$ cat config.mk
export PLATFORM = ihp-sg13g2
export DESIGN_NAME = light_monitor
export DESIGN_NICKNAME = d
export VERILOG_FILES = /design/src/rtl/light_monitor.sv
export SDC_FILE = /design/constraint.sdc
export NUM_CORES = 1
export LEC_CHECK = 0
export BUFFER_PORTS_ARGS = -buffer_cell sg13g2_buf_2
export CAP_MARGIN = 15
export CORE_MARGIN = 24
export CORE_UTILIZATION = 55
export CTS_BUF_LIST = sg13g2_buf_16
export DETAILED_ROUTE_END_ITERATION = 8
export PLACE_DENSITY = 0.8
export SLEW_MARGIN = 20
export SYNTH_ARGS = -nofsm -noshare
export SYNTH_HDL_FRONTEND = slang
export SYNTH_SLANG_ARGS = --single-unit
$ cat constraint.sdc
create_clock -name clk_1Hz -period 1.2 [get_ports clk_1Hz]
set_input_delay 0 -clock clk_1Hz [delete_from_list [all_inputs] [get_ports clk_1Hz]]
set_output_delay 0 -clock clk_1Hz [all_outputs]
set_load 0.005 [all_outputs]
$ cat src/rtl/light_monitor.sv
// light_monitor: watches a two-road traffic lamp bus once per second,
// decodes the lamp pattern into a phase, tracks how long the pattern has
// been held and raises conflict / illegal / sequence / stuck faults.
// Every output is registered and describes the sample taken at the
// previous rising edge of clk_1Hz.
// Optional build macro: LIGHT_MONITOR_FAULT_LATCH_EN makes every fault
// bit sticky until reset; without it faults follow the latest sample.
module light_monitor #(
    parameter int YEL_MIN   = 3,
    parameter int STUCK_MAX = 60
) (
    input  logic       clk_1Hz,
    input  logic       reset,
    input  logic [5:0] light,
    output logic [2:0] phase,
    output logic [7:0] dwell,
    output logic       change,
    output logic [3:0] fault,
    output logic       safe_red
);

    typedef enum logic [2:0] {
        PH_NS_GRN  = 3'd0,
        PH_NS_YEL  = 3'd1,
        PH_EW_GRN  = 3'd2,
        PH_EW_YEL  = 3'd3,
        PH_ALL_RED = 3'd4,
        PH_INVALID = 3'd7
    } phase_t;

    // A yellow must have been held for YEL_MIN samples, i.e. its dwell
    // register (which excludes the first sample) must reach YEL_MIN-1.
    localparam logic [7:0] YEL_HOLD  = 8'(YEL_MIN - 1);
    localparam logic [7:0] STUCK_LIM = 8'(STUCK_MAX);

    // Registered state
    phase_t     phase_q;
    logic [5:0] prev_light_q;
    logic       prev_valid_q;
    logic [7:0] dwell_q;
    logic       change_q;
    logic [3:0] fault_q;
    logic       safe_q;

    // Next-state values
    phase_t     phase_d;
    logic [7:0] dwell_d;
    logic       change_d;
    logic [3:0] fault_d;
    logic       safe_d;
    logic       conflict;
    logic       illegal;
    logic       seq_err;
    logic       stuck;
    logic       yel_short;
    logic       both_legal;

    function automatic phase_t decode(input logic [5:0] l);
        phase_t p;
        case (l)
            6'b001100: p = PH_NS_GRN;
            6'b010100: p = PH_NS_YEL;
            6'b100001: p = PH_EW_GRN;
            6'b100010: p = PH_EW_YEL;
            6'b100100: p = PH_ALL_RED;
            default:   p = PH_INVALID;
        endcase
        return p;
    endfunction

    function automatic logic permitted(input phase_t from_ph, input phase_t to_ph);
        logic ok;
        ok = 1'b0;
        case (from_ph)
            PH_NS_GRN:  ok = (to_ph == PH_NS_YEL);
            PH_NS_YEL:  ok = (to_ph == PH_EW_GRN) || (to_ph == PH_ALL_RED);
            PH_EW_GRN:  ok = (to_ph == PH_EW_YEL);
            PH_EW_YEL:  ok = (to_ph == PH_NS_GRN) || (to_ph == PH_ALL_RED);
            PH_ALL_RED: ok = (to_ph == PH_NS_GRN) || (to_ph == PH_EW_GRN);
            default:    ok = 1'b0;
        endcase
        return ok;
    endfunction

    // Decode the current sample and derive every next output value
    always_comb begin
        phase_d    = decode(light);
        change_d   = prev_valid_q && (light != prev_light_q);
        dwell_d    = '0;
        yel_short  = 1'b0;
        seq_err    = 1'b0;

        if (prev_valid_q && !change_d) begin
            dwell_d = (dwell_q == 8'hFF) ? dwell_q : dwell_q + 8'd1;
        end

        conflict   = !light[5] && !light[2];
        illegal    = (phase_d == PH_INVALID) && !conflict;
        both_legal = prev_valid_q && (phase_q != PH_INVALID) && (phase_d != PH_INVALID);

        if (both_legal && (phase_d != phase_q)) begin
            yel_short = ((phase_q == PH_NS_YEL) || (phase_q == PH_EW_YEL)) &&
                        (dwell_q < YEL_HOLD);
            seq_err   = !permitted(phase_q, phase_d) || yel_short;
        end

        stuck = (dwell_d >= STUCK_LIM);

`ifdef LIGHT_MONITOR_FAULT_LATCH_EN
        fault_d = fault_q | {stuck, seq_err, illegal, conflict};
`else
        fault_d = {stuck, seq_err, illegal, conflict};
`endif
        safe_d = |fault_d;
    end

    // Register the sample and its decoded results; reset discards the sample
    always_ff @(posedge clk_1Hz) begin
        if (reset) begin
            phase_q      <= PH_INVALID;
            prev_light_q <= '0;
            prev_valid_q <= 1'b0;
            dwell_q      <= '0;
            change_q     <= 1'b0;
            fault_q      <= '0;
            safe_q       <= 1'b0;
        end else begin
            phase_q      <= phase_d;
            prev_light_q <= light;
            prev_valid_q <= 1'b1;
            dwell_q      <= dwell_d;
            change_q     <= change_d;
            fault_q      <= fault_d;
            safe_q       <= safe_d;
        end
    end

    assign phase    = phase_q;
    assign dwell    = dwell_q;
    assign change   = change_q;
    assign fault    = fault_q;
    assign safe_red = safe_q;

endmodule

Word level (Yosys, flattened, before mapping)
Index checks and enable logic that the tools add are counted.

Bits in registers: 24. Bits in latches: 0. Bits in writable memories: 0. Bits in read-only memories: 0. Bits of input ports: 8. Output and inout port bits: 17. Logic and storage cells: 57. Memories: 0.

$add $sub $neg: 1. Multiply operators: 0. Divide/modulo/power cells: 0. $lt $le $gt $ge: 2. Eq/ne operators: 19. Shift-type cells: 0. Muxes and demuxes: 7. Bitwise operators: 0. Reductions and logical operators: 21.

Operator list (number): == test 6 bit (second input constant) (3); 2-to-1 mux 8 bit (2); case mux 3 bit (5 select lines) (1); == test 3 x 2 -> 1 bit (second input constant) (4); == test 3 bit (second input constant) (3); adder 8 x 1 -> 8 bit (second input constant) (1); == test 8 bit (second input constant) (1); >= comparator 8 x 6 -> 1 bit (second input constant) (1); logical AND 1 bit (8); less-than comparator 8 x 2 -> 1 bit (second input constant) (1); == test 3 x 1 -> 1 bit (second input constant) (2); == test 6 x 4 -> 1 bit (second input constant) (1); == test 6 x 5 -> 1 bit (second input constant) (1); zero test 3 bit (2); inequality test 3 bit (second input constant) (2); inequality test 6 bit (1); zero test 1 bit (5); logical OR 1 bit (5); case mux 1 bit (5 select lines) (1); OR reduction 4 bit (1); 2-to-1 mux 1 bit (3); inequality test 3 bit (1).

Longest topological paths before layout
Gate-level depths: netlist of run 1.

Depth in word-level cells: 10. Depth in mapped cells: 8. Gate-level depth less buffers: 6.

Worst setup path before layout of run 1
OpenSTA, ideal clock, no wires.

Path type: register to register. Start point: register dwell_q[0] (netlist: dwell[0]). End point: register dwell_q[0] (netlist: dwell[0]). Library setup time: 0.127 ns. Data arrival time: 0.914 ns. Required time: 1.073 ns. Slack: 0.159 ns. Stages on the path, launching flop included: 6. Buffers on the path: 0. Clock period less this slack: 1.041 ns. Cell sequence: dfrbpq_1 -> nand3_1 -> nor2_2 -> and3_1 -> nand3_1 -> a21oi_1.

Longest elaborated chain between the ends: 3. Elaborated cells on any way between the ends: 4. Classes of those cells: add/sub (1); eq/ne (1); mux (2).

RTL lines: start: declaration (RTL line 40) `logic [7:0] dwell_q;`; start signal: assignment (RTL line 131) `dwell_q <= dwell_d;`; adder 8 x 1 -> 8 bit / == test 8 bit (equally long branches) (RTL line 94) `dwell_d = (dwell_q == 8'hFF) ? dwell_q : dwell_q + 8'd1;`; 2-to-1 mux 8 bit (*) (RTL line 94); 2-to-1 mux 8 bit (*) (RTL line 93) `if (prev_valid_q && !change_d) begin`.

Every way passes the cells marked *; elsewhere a longest branch is shown, timed or not. A chain may end at the register's enable or synchronous reset.

Worst setup path after layout of run 1
Start point: register prev_light_q[5]. End point: register dwell_q[3] (netlist: dwell[3]).

Longest elaborated chain between the ends: 5.

RTL lines: start: declaration (RTL line 38) `logic [5:0] prev_light_q;`; start signal: assignment (RTL line 129) `prev_light_q <= light;`; inequality test 6 bit (RTL line 88) `change_d = prev_valid_q && (light != prev_light_q);`; logical AND 1 bit (RTL line 88); zero test 1 bit (RTL line 93); logical AND 1 bit (RTL line 93); 2-to-1 mux 8 bit (RTL line 93).

No other way between the ends.

==> results of run 1 <==
==> metal layers <==
layer,wire (µm),track usage [%],up-vias
Metal5,0,0,-
Metal4,35,0,0
Metal2,2340,11.8,444
Metal3,1770,7.20,6
Metal1,-,-,575
==> final timing paths <==
path | from | endpoint
min | reset | prev_valid_q
max reg2reg | prev_light_q[5] | dwell[3]
min reg2reg | dwell[0] | dwell[0]
max | prev_light_q[5] | dwell[3]
==> layout make-up <==
class	count	area, µm²	area share, %
Multi-Input combinational cell	102	1070	36.1
Sequential cell	24	1180	39.6
Tie cell	24	174	5.87
Timing Repair Buffer	34	298	10.0
Inverter	4	21.8	0.734
Clock buffer	5	227	7.65
==> what timing repair did <==
item,4_1_cts,5_1_grt
gates resized for setup,0,1
setup endpoints to repair,0,6
setup buffers,0,1
==> metrics by stage <==
stage | hold WS (ns) | total power, mW
floorplan | 0.0901 | 1.19
global placement | 0.190 | 1.21
detailed placement | 0.202 | 1.22
CTS | 0.0556 | 2.05
global route | 0.0685 | 2.10
finish | 0.0642 | 2.04
==> state kept, by name (all words and copies together), names as in the netlist <==
signal and count:
dwell 8, prev_light_q 6, fault 4, phase 3, change 1, prev_valid_q 1
safe_red 1
==> power breakdown <==
| part | switching (mW) | internal (mW) |
|---|---|---|
| registers | 0.00569 | 1.09 |
| clock network | 0.224 | 0.606 |
| logic | 0.0657 | 0.0519 |
| total | 0.295 | 1.75 |
==> critical path, cell delays in order, from the launching register on <==
cell	delay (ns)
sg13g2_dfrbpq_1	0.17
sg13g2_xor2_1	0.13
sg13g2_nor4_2	0.19
sg13g2_nand3_1	0.17
sg13g2_buf_1	0.18
sg13g2_a21oi_1	0.10
==> synthesized netlist by cell type <==
library cell,instances
sg13g2_a21o_1,2
sg13g2_a21oi_1,10
sg13g2_a21oi_2,1
sg13g2_a221oi_1,1
sg13g2_a22oi_1,3
sg13g2_and2_1,1
sg13g2_and3_1,2
sg13g2_and4_2,1
sg13g2_buf_1,1
sg13g2_buf_16,1
sg13g2_buf_2,1
sg13g2_buf_4,2
sg13g2_buf_8,1
sg13g2_dfrbpq_1,24
sg13g2_inv_1,4
sg13g2_mux2_2,1
sg13g2_nand2_1,6
sg13g2_nand2b_1,4
sg13g2_nand3_1,10
sg13g2_nand3b_1,2
sg13g2_nand4_1,2
sg13g2_nor2_1,9
sg13g2_nor2_2,2
sg13g2_nor2b_1,14
sg13g2_nor2b_2,2
sg13g2_nor3_1,2
sg13g2_nor4_1,4
sg13g2_o21ai_1,5
sg13g2_or2_1,2
sg13g2_or2_2,1
sg13g2_or4_1,1
sg13g2_tiehi,1
sg13g2_xnor2_1,5
sg13g2_xor2_1,9
==> cell families (layout without fill, tap and decap cells) <==
logic type	count (synthesis)	in the layout	synth area share, %
AOI/OAI and AO/OA	22	22	9.38
xor gates and xnor gates	14	14	8.54
buffers and inverters	10	43	5.72
DFF	24	24	49.4
muxes	1	1	0.839
other	1	24	0.305
and+or+nand+nor	65	65	25.8
==> impl.org, run 1 <==
** Finish
- Antenna Cells :: 0
- The layout has 197 filler cells.
- The final layout contains 203 nets.
- Cells fill 74.6% of the core in the end.
- The finished cells cover 0.00297 mm².
- Leading cell types in the layout, fill and taps excluded :: sg13g2_dfrbpq_1, sg13g2_tiehi, sg13g2_buf_2
- The post-route netlist has 20.2% of its cells at a drive strength greater than 1.
- The finished layout holds 193 standard cells, fillers aside.
- Relative area change from synthesis to final layout :: 24.7%

** STA
- Max-slew violations :: 0
- Setup repair after global routing left no endpoint under its margin.
- Setup slack after layout :: 0.124 ns
- The number of hold violations in the final report was 0.
- Final setup violation count :: 0
- Worst-case headroom to the max-slew limit :: 91.8%
- The worst path needs 1.08 ns of the cycle, external delays included.
- Fin Setup TNS :: 0 ns
- Clk_skew :: 0.00199 ns
- At the pin with the least slew margin, the transition time is 0.205 ns.
- In the finished design, the share of the clock period the worst path needs comes to 89.7%.
- The number of max-fanout violations in the final report was 0.
- Derived from the worst setup path, the maximum achievable clock frequency is 0.930 GHz.

** CTS
- Number of levels the H-tree was split into :: 2
- TritonCTS built the clock tree.
- CTS Buffer Depth :: 2
- Clock latency on the worst-skew pair, taken at its later pin, is 0.13 ns.
- Clock Sinks :: 24
- Clock tree synthesis inserted a total of 5 buffers.
- The number of hold buffers added after CTS was 0.
- Master cell of the clock root buffer :: sg13g2_buf_16
- Clock-pin slew on the worst setup and hold paths :: 0.02 ns

** Route
- Average vias per placed instance :: 5.31
- For this block, the routed nets add up to 4150 µm of wire.
- The pre-antenna-repair detailed-routing pass consisted of 4 iterations.
- Routed vias :: 1025
- Average wire per standard cell :: 21.5 µm
- The count of nets left with antenna violations once routing finished came out at 0.
- Number of remaining DRC errors :: 0
- Number of violations reported at the end of detailed-routing iteration 0 :: 57

** Synthesis
- Dominant cell type by area after synthesis :: sg13g2_dfrbpq_1
- For this run, the number of Yosys warnings is 1.
- Counting distinct cell types in the post-synthesis netlist gives 34.
- Synthesis inferred 24 register bits.
- Cell types occupying the most area after synthesis :: sg13g2_dfrbpq_1, sg13g2_xor2_1, sg13g2_nor2b_1
- In this run the biggest area consumer among cell types represents 49.4% of the synthesized area.
- Synthesis produced a netlist whose cell count is 137.
- Post-synthesis instance area :: 0.00238 mm²
- Sequential cells were found to cover 49.4% of the synthesized design area.
- After synthesis, the mean cell area works out to 17.4 µm².

** Die
- Die X-Extent :: 114 µm
- For this configuration, the core starts out at a cell density of 59.8%.
- Site row count :: 16
- Pin placement for this block handled 25 I/O pins.
- Well-tap cell count :: 0
- The region available for standard cell placement spans 0.00398 mm².
- Overall die area :: 0.0129 mm²
- Die extent in y :: 114 µm

** Worst setup path
- For the worst setup path, the data required time is 1.20 ns.
- Worst R2R Path Depth :: 5
- The setup path with the least slack is of type reg -> reg.
- Arrival time worst endpoint :: 1.08 ns
- Crit. End Element :: flip-flop
- Of all nets on the critical path, the largest fanout is 8.
- Type of element launching the critical path :: flip-flop
- The worst register-to-register path has a setup slack of 0.12 ns.

** Flow run
- The tool flagged a number of max-cap violations equal to 0.

** Run status
- The run finished with clean final reports.

** Pwr
- In this run the static leakage power is 79.6 nW.
- Peak VDD IR :: 4960 µV
- Power spread over the standard cell area amounts to 689 mW/mm².

** Global routing
- Vias in the first global route :: 1080
- Entering global routing, the biggest net connects 9 pins.
- The number of antenna violations at the first check in global routing came to 0.
- Global routing finished with a remaining overflow of 0.
- The first global-routing pass estimated 6410 µm of wire.
- Across every metal layer, demand over resource in global routing totals 4.61%.

** Placed design
- The congestion estimate from routability-driven global placement came to 0.460.
- Once placement finished, the instance area stood at 0.00271 mm².
- Input and output buffers added on the ports amount to 24.
- Half-perimeter wire length after placement :: 3300 µm
- Worst setup slack before clock tree synthesis :: 0.0560 ns
- The number of placed instances, taps included, is 187.

** Worst hold path
- Worst min-delay path class :: in -> reg
- The worst hold path passes through 2 cells.
No activity file was read; power rests on OpenSTA's default activity.
==> run 2: changes to the inputs <==
CORE_UTILIZATION = 45   (was 55)
PLACE_DENSITY = 0.67   (was 0.8)
==> run 2 against run 1 <==
  * Die area grew 13%
  * Global-route usage shrank 0.56 points
  * Clock skew shrank 0.00076 ns
  * Maximum frequency grew 1.2%
  * Flip-flop and latch count is the same
  * Utilization shrank 14 points
  * Combinational power shrank 3%
  * Cell count grew 1.0%
  * Hold slack lost 0.012 ns
  * Critical path depth grew 1
  * Sequential share of layout area shrank 0.19 points
  * Clock-buffer cell count is the same
  * Critical path type unchanged
==> impl.org, run 2 (synthesis gave the netlist of run 1 again) <==
** Finish
- Relative area change from synthesis to final layout :: 25.3% (was 24.7%)
- The area of the multi-input gates was 0.00107 mm² (unchanged).
- The share of cells above drive strength 1 is 20.0% (was 20.2%).
- The core utilization of the finished layout came to 60.4% (was 74.6%).
- The number of filler cells placed in the layout is 279 (was 197).
- Footprint of the flip-flops and latches :: 0.00118 mm² (unchanged)
- The number of nets at the end of the flow was 205 (was 203).
- The number of antenna repair diodes was 0 (unchanged).
- Leading cell types in the layout, fill and taps excluded: sg13g2_dfrbpq_1, sg13g2_tiehi, sg13g2_buf_2 (unchanged).
- The filler-free cell count of the finished design was 195 (was 193).
- Number of flip-flops in the largest register :: 8 (unchanged)

** STA
- Minimum clock period after layout :: 1.06 ns (was 1.08 ns)
- The number of failing setup endpoints in the final timing report came to 0 (unchanged).
- Max-slew violations :: 0 (unchanged)
- The max-slew headroom at the worst pin came to 92.9% (was 91.8%).
- The actual slew at the worst max-slew pin was 0.178 ns (was 0.205 ns).
- Unrepaired setup endpoints after global routing: false (unchanged).
- Fin Setup TNS :: 0 ns (unchanged)
- The fraction of the cycle the final worst path needs came to 88.6% (was 89.7%).
- Final hold slack :: 0.0522 ns (was 0.0642 ns)
- The largest clock skew in the final design was 0.00123 ns (was 0.00199 ns).
- The upper clock frequency limit is 0.940 GHz (was 0.930 GHz).
- Pins over their fanout limit :: 0 (unchanged)
- The number of hold violations in the final report was 0 (unchanged).

** Global routing
- Largest net degree at the start of global routing :: 9 (unchanged)
- The combined global-route utilization of all metal layers is 4.06% (was 4.61%).
- Initial antenna violation count :: 0 (unchanged)
- Vias in the first global route :: 1063 (was 1080)
- First-pass GRT wire length :: 6470 µm (was 6410 µm)
- Total congestion overflow after global routing :: 0 (unchanged)

** Die
- Top-Level Pins :: 25 (unchanged)
- The total number of placement rows is 18 (was 16).
- Die X-Extent :: 121 µm (was 114 µm)
- Well-tap cell count :: 0 (unchanged)
- Placeable Area :: 0.00493 mm² (was 0.00398 mm²)
- Overall die area :: 0.0146 mm² (was 0.0129 mm²)
- The height of the die was 121 µm (was 114 µm).
- Initial Utilization :: 48.2% (was 59.8%)

** CTS
- Hold_buf cts :: 0 (unchanged)
- Number of levels the H-tree was split into :: 2 (unchanged)
- Clock-pin slew on the worst setup and hold paths :: 0.02 ns (about the same)
- Master cell of the clock root buffer :: sg13g2_buf_16 (unchanged)
- Clock tree from TritonCTS :: done (unchanged)
- The number of buffers inserted during clock tree synthesis was 5 (unchanged).
- The clock latency reported for the late side of the worst-skew pair is 0.13 ns (about the same).
- Clock Sinks :: 24 (unchanged)
- The maximum number of buffers from clock root to sink is 2 (unchanged).

** Route
- Antenna viol nets, final :: 0 (unchanged)
- The DRC violation total after the first TritonRoute iteration was 57 (unchanged).
- The number of remaining DRC errors came to 0 (unchanged).
- Average vias per placed instance :: 5.50 (was 5.31)
- Total length of routed wires :: 4000 µm (was 4150 µm)
- The mean routed wirelength per cell is 20.5 µm (was 21.5 µm).
- Detailed Routing Iterations Pass 1 :: 4 (unchanged)
- Routed vias :: 1072 (was 1025)

** Placed design
- Half-perimeter wire length after placement :: 3250 µm (was 3300 µm)
- The count of port buffers added during placement was 24 (unchanged).
- The final RePlAce weighted congestion is 0.470 (was 0.460).
- Placed cell count :: 189 (was 187)

** Worst setup path
- The worst endpoint required time was 1.20 ns (about the same).
- The largest driver fanout on the critical path is 6 (was 8).
- Worst setup path startpoint :: dwell[0] (was prev_light_q[5])
- Path type of the worst setup path :: reg -> reg (unchanged)
- The reg-to-reg startpoint is dwell[0] (was prev_light_q[5]).
- Type of element launching the critical path :: flip-flop (unchanged)
- Crit. End Element :: flip-flop (unchanged)
- The worst endpoint data arrival time is 1.07 ns (was 1.08 ns).

** Flow run
- The number of maximum-capacitance constraint violations was 0 (unchanged).

** Worst hold path
- Launch point of the worst hold path :: reset (unchanged)
- The worst min-delay path category was in -> reg (unchanged).

** Pwr
- Overall power of the completed layout :: 2.04 mW (about the same)
- Leakage power figure :: 136 nW (was 79.6 nW)
- The maximum ir drop on the vdd rail was 6260 µV (was 4960 µV).
- The power density over cell area is 685 mW/mm² (was 689 mW/mm²).

** Run status
- Result of the run: complete, no violations (unchanged).
[run 2: cell types whose count changed in the layout (fill, tap and decap cells not counted)]
cell / before / now
sg13g2_buf_1: 9 / 11
[run 2: worst paths after layout]
kind	to	slack [ns]	cells after the start
setup / recovery	dwell[0]	0.14	6
hold reg to reg	dwell[0]	0.34	1
setup reg to reg	dwell[0]	0.14	6
hold / removal	prev_valid_q	0.05	2
[run 2: timing repair]
| item | 4_1_cts | 5_1_grt |
|---|---|---|
| gates resized for setup | 0 | 1 |
| setup endpoints to repair | 0 | 6 |
| setup buffers | 0 | 1 |
[run 2: worst max-delay path: stages (launching register included)]
cell             delay (ns)
sg13g2_dfrbpq_1        0.22
sg13g2_nand3_1         0.17
sg13g2_nor2_2          0.11
sg13g2_and3_1          0.15
sg13g2_nand3_1         0.10
sg13g2_buf_4           0.11
sg13g2_a21oi_1         0.07
[run 2: cell type report]
cell class                 instances  share of cell area (%)
sequential                        24                    39.4
inverter                           4                   0.730
timing repair buffer              36                    10.5
clock buffer                       5                    7.61
multi-input combinational        102                    35.9
tie                               24                    5.84
[run 2: per-layer routing]
| layer | vias up | GRT usage (%) | wire length [µm] |
|---|---|---|---|
| Metal4 | 0 | 0 | 72 |
| Metal5 | - | 0 | 0 |
| Metal2 | 471 | 9.60 | 2010 |
| Metal3 | 18 | 6.92 | 1910 |
| Metal1 | 583 | - | - |
[run 2: metrics by stage]
stage	area (µm²)	worst slack (ns)
floorplan	2550	0.159
global placement	2730	0.0941
detailed placement	2730	0.0669
CTS	2960	0.0583
global route	2980	0.0244
finish	2980	0.136
[run 2: report_power, final]
group          switching [mW]  internal [mW]  total (mW)
Combinational          0.0616         0.0524       0.114
Clock                   0.227          0.606       0.833
Sequential            0.00564           1.09        1.10
Total                   0.294           1.75        2.04
==> run 3: changes to the inputs <==
PLACE_DENSITY = default   (was 0.67)
PLACE_DENSITY_LB_ADDON = 0.3   (was default)
==> run 3 against run 2 <==
  * Cell count down 0.51%
  * Die area unchanged
  * Critical path type unchanged
  * Global-route usage up 0.28 points
  * Design area down 0.18%
  * Critical endpoint unchanged
==> impl.org, run 3 (synthesis gave the netlist of run 1 again) <==
** Global routing
- Total congestion overflow after global routing :: 0 (unchanged)
- Vias in the first global route :: 1117 (was 1063)
- Total Routing Usage GR :: 4.34% (was 4.06%)
- Largest net degree at the start of global routing :: 9 (unchanged)
- Initial antenna violation count :: 0 (unchanged)
- First-pass GRT wire length :: 6800 µm (was 6470 µm)

** CTS
- Clock tree from TritonCTS :: done (unchanged)
- Clock buffer count from CTS :: 5 (unchanged)
- Clock Sinks :: 24 (unchanged)
- Number of levels the H-tree was split into :: 2 (unchanged)
- The clock latency reported for the late side of the worst-skew pair was 0.13 ns (about the same).
- CTS Buffer Depth :: 2 (unchanged)
- Clock-pin slew on the worst setup and hold paths :: 0.02 ns (about the same)
- The root buffer selected by CTS was sg13g2_buf_16 (unchanged).
- Hold_buf cts :: 0 (unchanged)

** Worst setup path
- Crit path capture :: dwell[0] (unchanged)
- The worst endpoint data arrival time was 1.09 ns (was 1.07 ns).
- Worst r2r src :: dwell[1] (was dwell[0])
- Capturing point of the worst reg2reg path :: dwell[0] (unchanged)
- The largest driver fanout on the critical path came to 6 (unchanged).
- The worst endpoint required time came to 1.20 ns (about the same).
- The register-to-register setup slack is 0.10 ns (was 0.14 ns).
- The kind of start point of the critical path was a flip-flop (unchanged).
- Crit. End Element :: flip-flop (unchanged)
- Worst setup path startpoint :: dwell[1] (was dwell[0])
- Path type of the worst setup path :: reg -> reg (unchanged)
- The number of cell instances on the worst register-to-register path came to 6 (unchanged).

** STA
- Minimum clock period after layout :: 1.10 ns (was 1.06 ns)
- The max-slew headroom at the worst pin came to 92.8% (was 92.9%).
- The number of pins exceeding their max-slew limit in the final report was 0 (unchanged).
- The number of failing setup endpoints in the final timing report came to 0 (unchanged).
- Final-report hold violation count :: 0 (unchanged)
- The fraction of the cycle the final worst path needs is 91.3% (was 88.6%).
- Clk_skew :: 0.00128 ns (was 0.00123 ns)
- The upper clock frequency limit came to 0.912 GHz (was 0.940 GHz).
- Worst-margin pin slew :: 0.181 ns (was 0.178 ns)
- Pins over their fanout limit :: 0 (unchanged)

** Pwr
- Leakage power figure :: 138 nW (was 136 nW)
- Peak VDD IR :: 10100 µV (was 6260 µV)
- The power density over cell area was 687 mW/mm² (was 685 mW/mm²).

** Route
- Total length of routed wires :: 4140 µm (was 4000 µm)
- The number of remaining DRC errors came to 0 (unchanged).
- Average wire per standard cell :: 21.4 µm (was 20.5 µm)
- Antenna viol nets, final :: 0 (unchanged)
- Routed vias :: 1071 (was 1072)
- Detailed Routing Iterations Pass 1 :: 4 (unchanged)
- The DRC violation total after the first TritonRoute iteration was 59 (was 57).
- Average vias per placed instance :: 5.52 (was 5.50)

** Die
- The total number of tap cells is 0 (unchanged).
- Site row count :: 18 (unchanged)
- Initial Utilization :: 48.2% (unchanged)
- The number of top-level pins is 25 (unchanged).
- The height of the die came to 121 µm (unchanged).
- Overall die area :: 0.0146 mm² (unchanged)
- Placeable Area :: 0.00493 mm² (unchanged)
- The width of the die is 121 µm (unchanged).

** Finish
- Post-Route Utilization :: 60.3% (was 60.4%)
- The flip-flop count of the largest register, all copies and words added was 8 (unchanged).
- Antenna Cells :: 0 (unchanged)
- The number of nets at the end of the flow was 204 (was 205).
- The share of cells above drive strength 1 is 20.6% (was 20.0%).
- The filler-free cell count of the finished design was 194 (was 195).
- Fill cells :: 277 (was 279)
- The layout-stage area growth over the synthesis result is 25.1% (was 25.3%).
- Leading cell types in the layout, fill and taps excluded: sg13g2_buf_2, sg13g2_dfrbpq_1, sg13g2_tiehi (was sg13g2_dfrbpq_1, sg13g2_tiehi, sg13g2_buf_2).
- Most common library cell in the layout ignoring fill and taps :: sg13g2_buf_2

** Run status
- Result of the run: complete, no violations (unchanged).

** Placed design
- The count of port buffers added during placement came to 24 (unchanged).
- Final estimated routing congestion in global placement :: 0.473 (was 0.470)
- The detailed-placement wirelength estimate came to 3300 µm (was 3250 µm).
- The cell count after placement came to 188 (was 189).

** Flow run
- The number of maximum-capacitance constraint violations came to 0 (unchanged).

** Worst hold path
- Worst min-delay path class :: in -> reg (unchanged)
==> run 3: cell count changes in the layout (fill, tap and decap cells not counted), sizes merged <==
cell	previous run	this run
buf	41	40
==> run 3: repair_timing <==
item / in CTS / in global routing
gates resized for setup: 0 / 1
setup endpoints to repair: 0 / 7
setup buffers: 0 / 1
endpoints found under the hold margin: 0 / 0
==> run 3: how the worst min path moves through the flow <==
stage | startpoint | endpoint | slack, ns | cells after the start
global placement | reset | prev_valid_q | 0.19 | 2
floorplan | light[0] | prev_light_q[0] | 0.09 | 1
finish | reset | prev_valid_q | 0.05 | 2
detailed placement | reset | prev_valid_q | 0.20 | 2
CTS | reset | prev_valid_q | 0.05 | 2
global route | reset | prev_valid_q | 0.06 | 2
==> run 3: layout make-up <==
cell class	instances	area (µm²)	area share, %
Sequential cell	24	1180	39.5
Multi-Input combinational cell	102	1070	36.0
Timing Repair Buffer	35	307	10.3
Clock buffer	5	227	7.62
Tie cell	24	174	5.85
Inverter	4	21.8	0.732
==> run 3: per-layer routing <==
layer,vias to the layer above,routed length (µm),global-route usage [%]
Metal5,-,0,0
Metal4,0,85,0
Metal3,16,1930,7.32
Metal2,474,2130,10.4
Metal1,581,-,-
==> run 3: where the power goes <==
part | switching, mW | internal (mW)
Sequential | 0.00577 | 1.09
Combinational | 0.0627 | 0.0522
Clock | 0.228 | 0.606
==> run 3: critical path, stage by stage, from the launching register on <==
cell and delay [ns]:
sg13g2_dfrbpq_1 0.23, sg13g2_nand3_1 0.13, sg13g2_nor2_2 0.11, sg13g2_and3_1 0.19, sg13g2_nand3_1 0.10, sg13g2_buf_4 0.11
sg13g2_a21oi_1 0.09
==> run 3: stage by stage <==
step	setup TNS, ns	power [mW]	setup slack (ns)	hold WS (ns)	instance area, µm²
detailed placement	0	1.22	0.0748	0.201	2720
global route	-0.00186	2.11	-0.00186	0.0592	2980
global placement	0	1.21	0.115	0.189	2720
CTS	0	2.06	0.00953	0.0532	2950
floorplan	0	1.19	0.159	0.0901	2550
finish	0	2.05	0.104	0.0513	2980
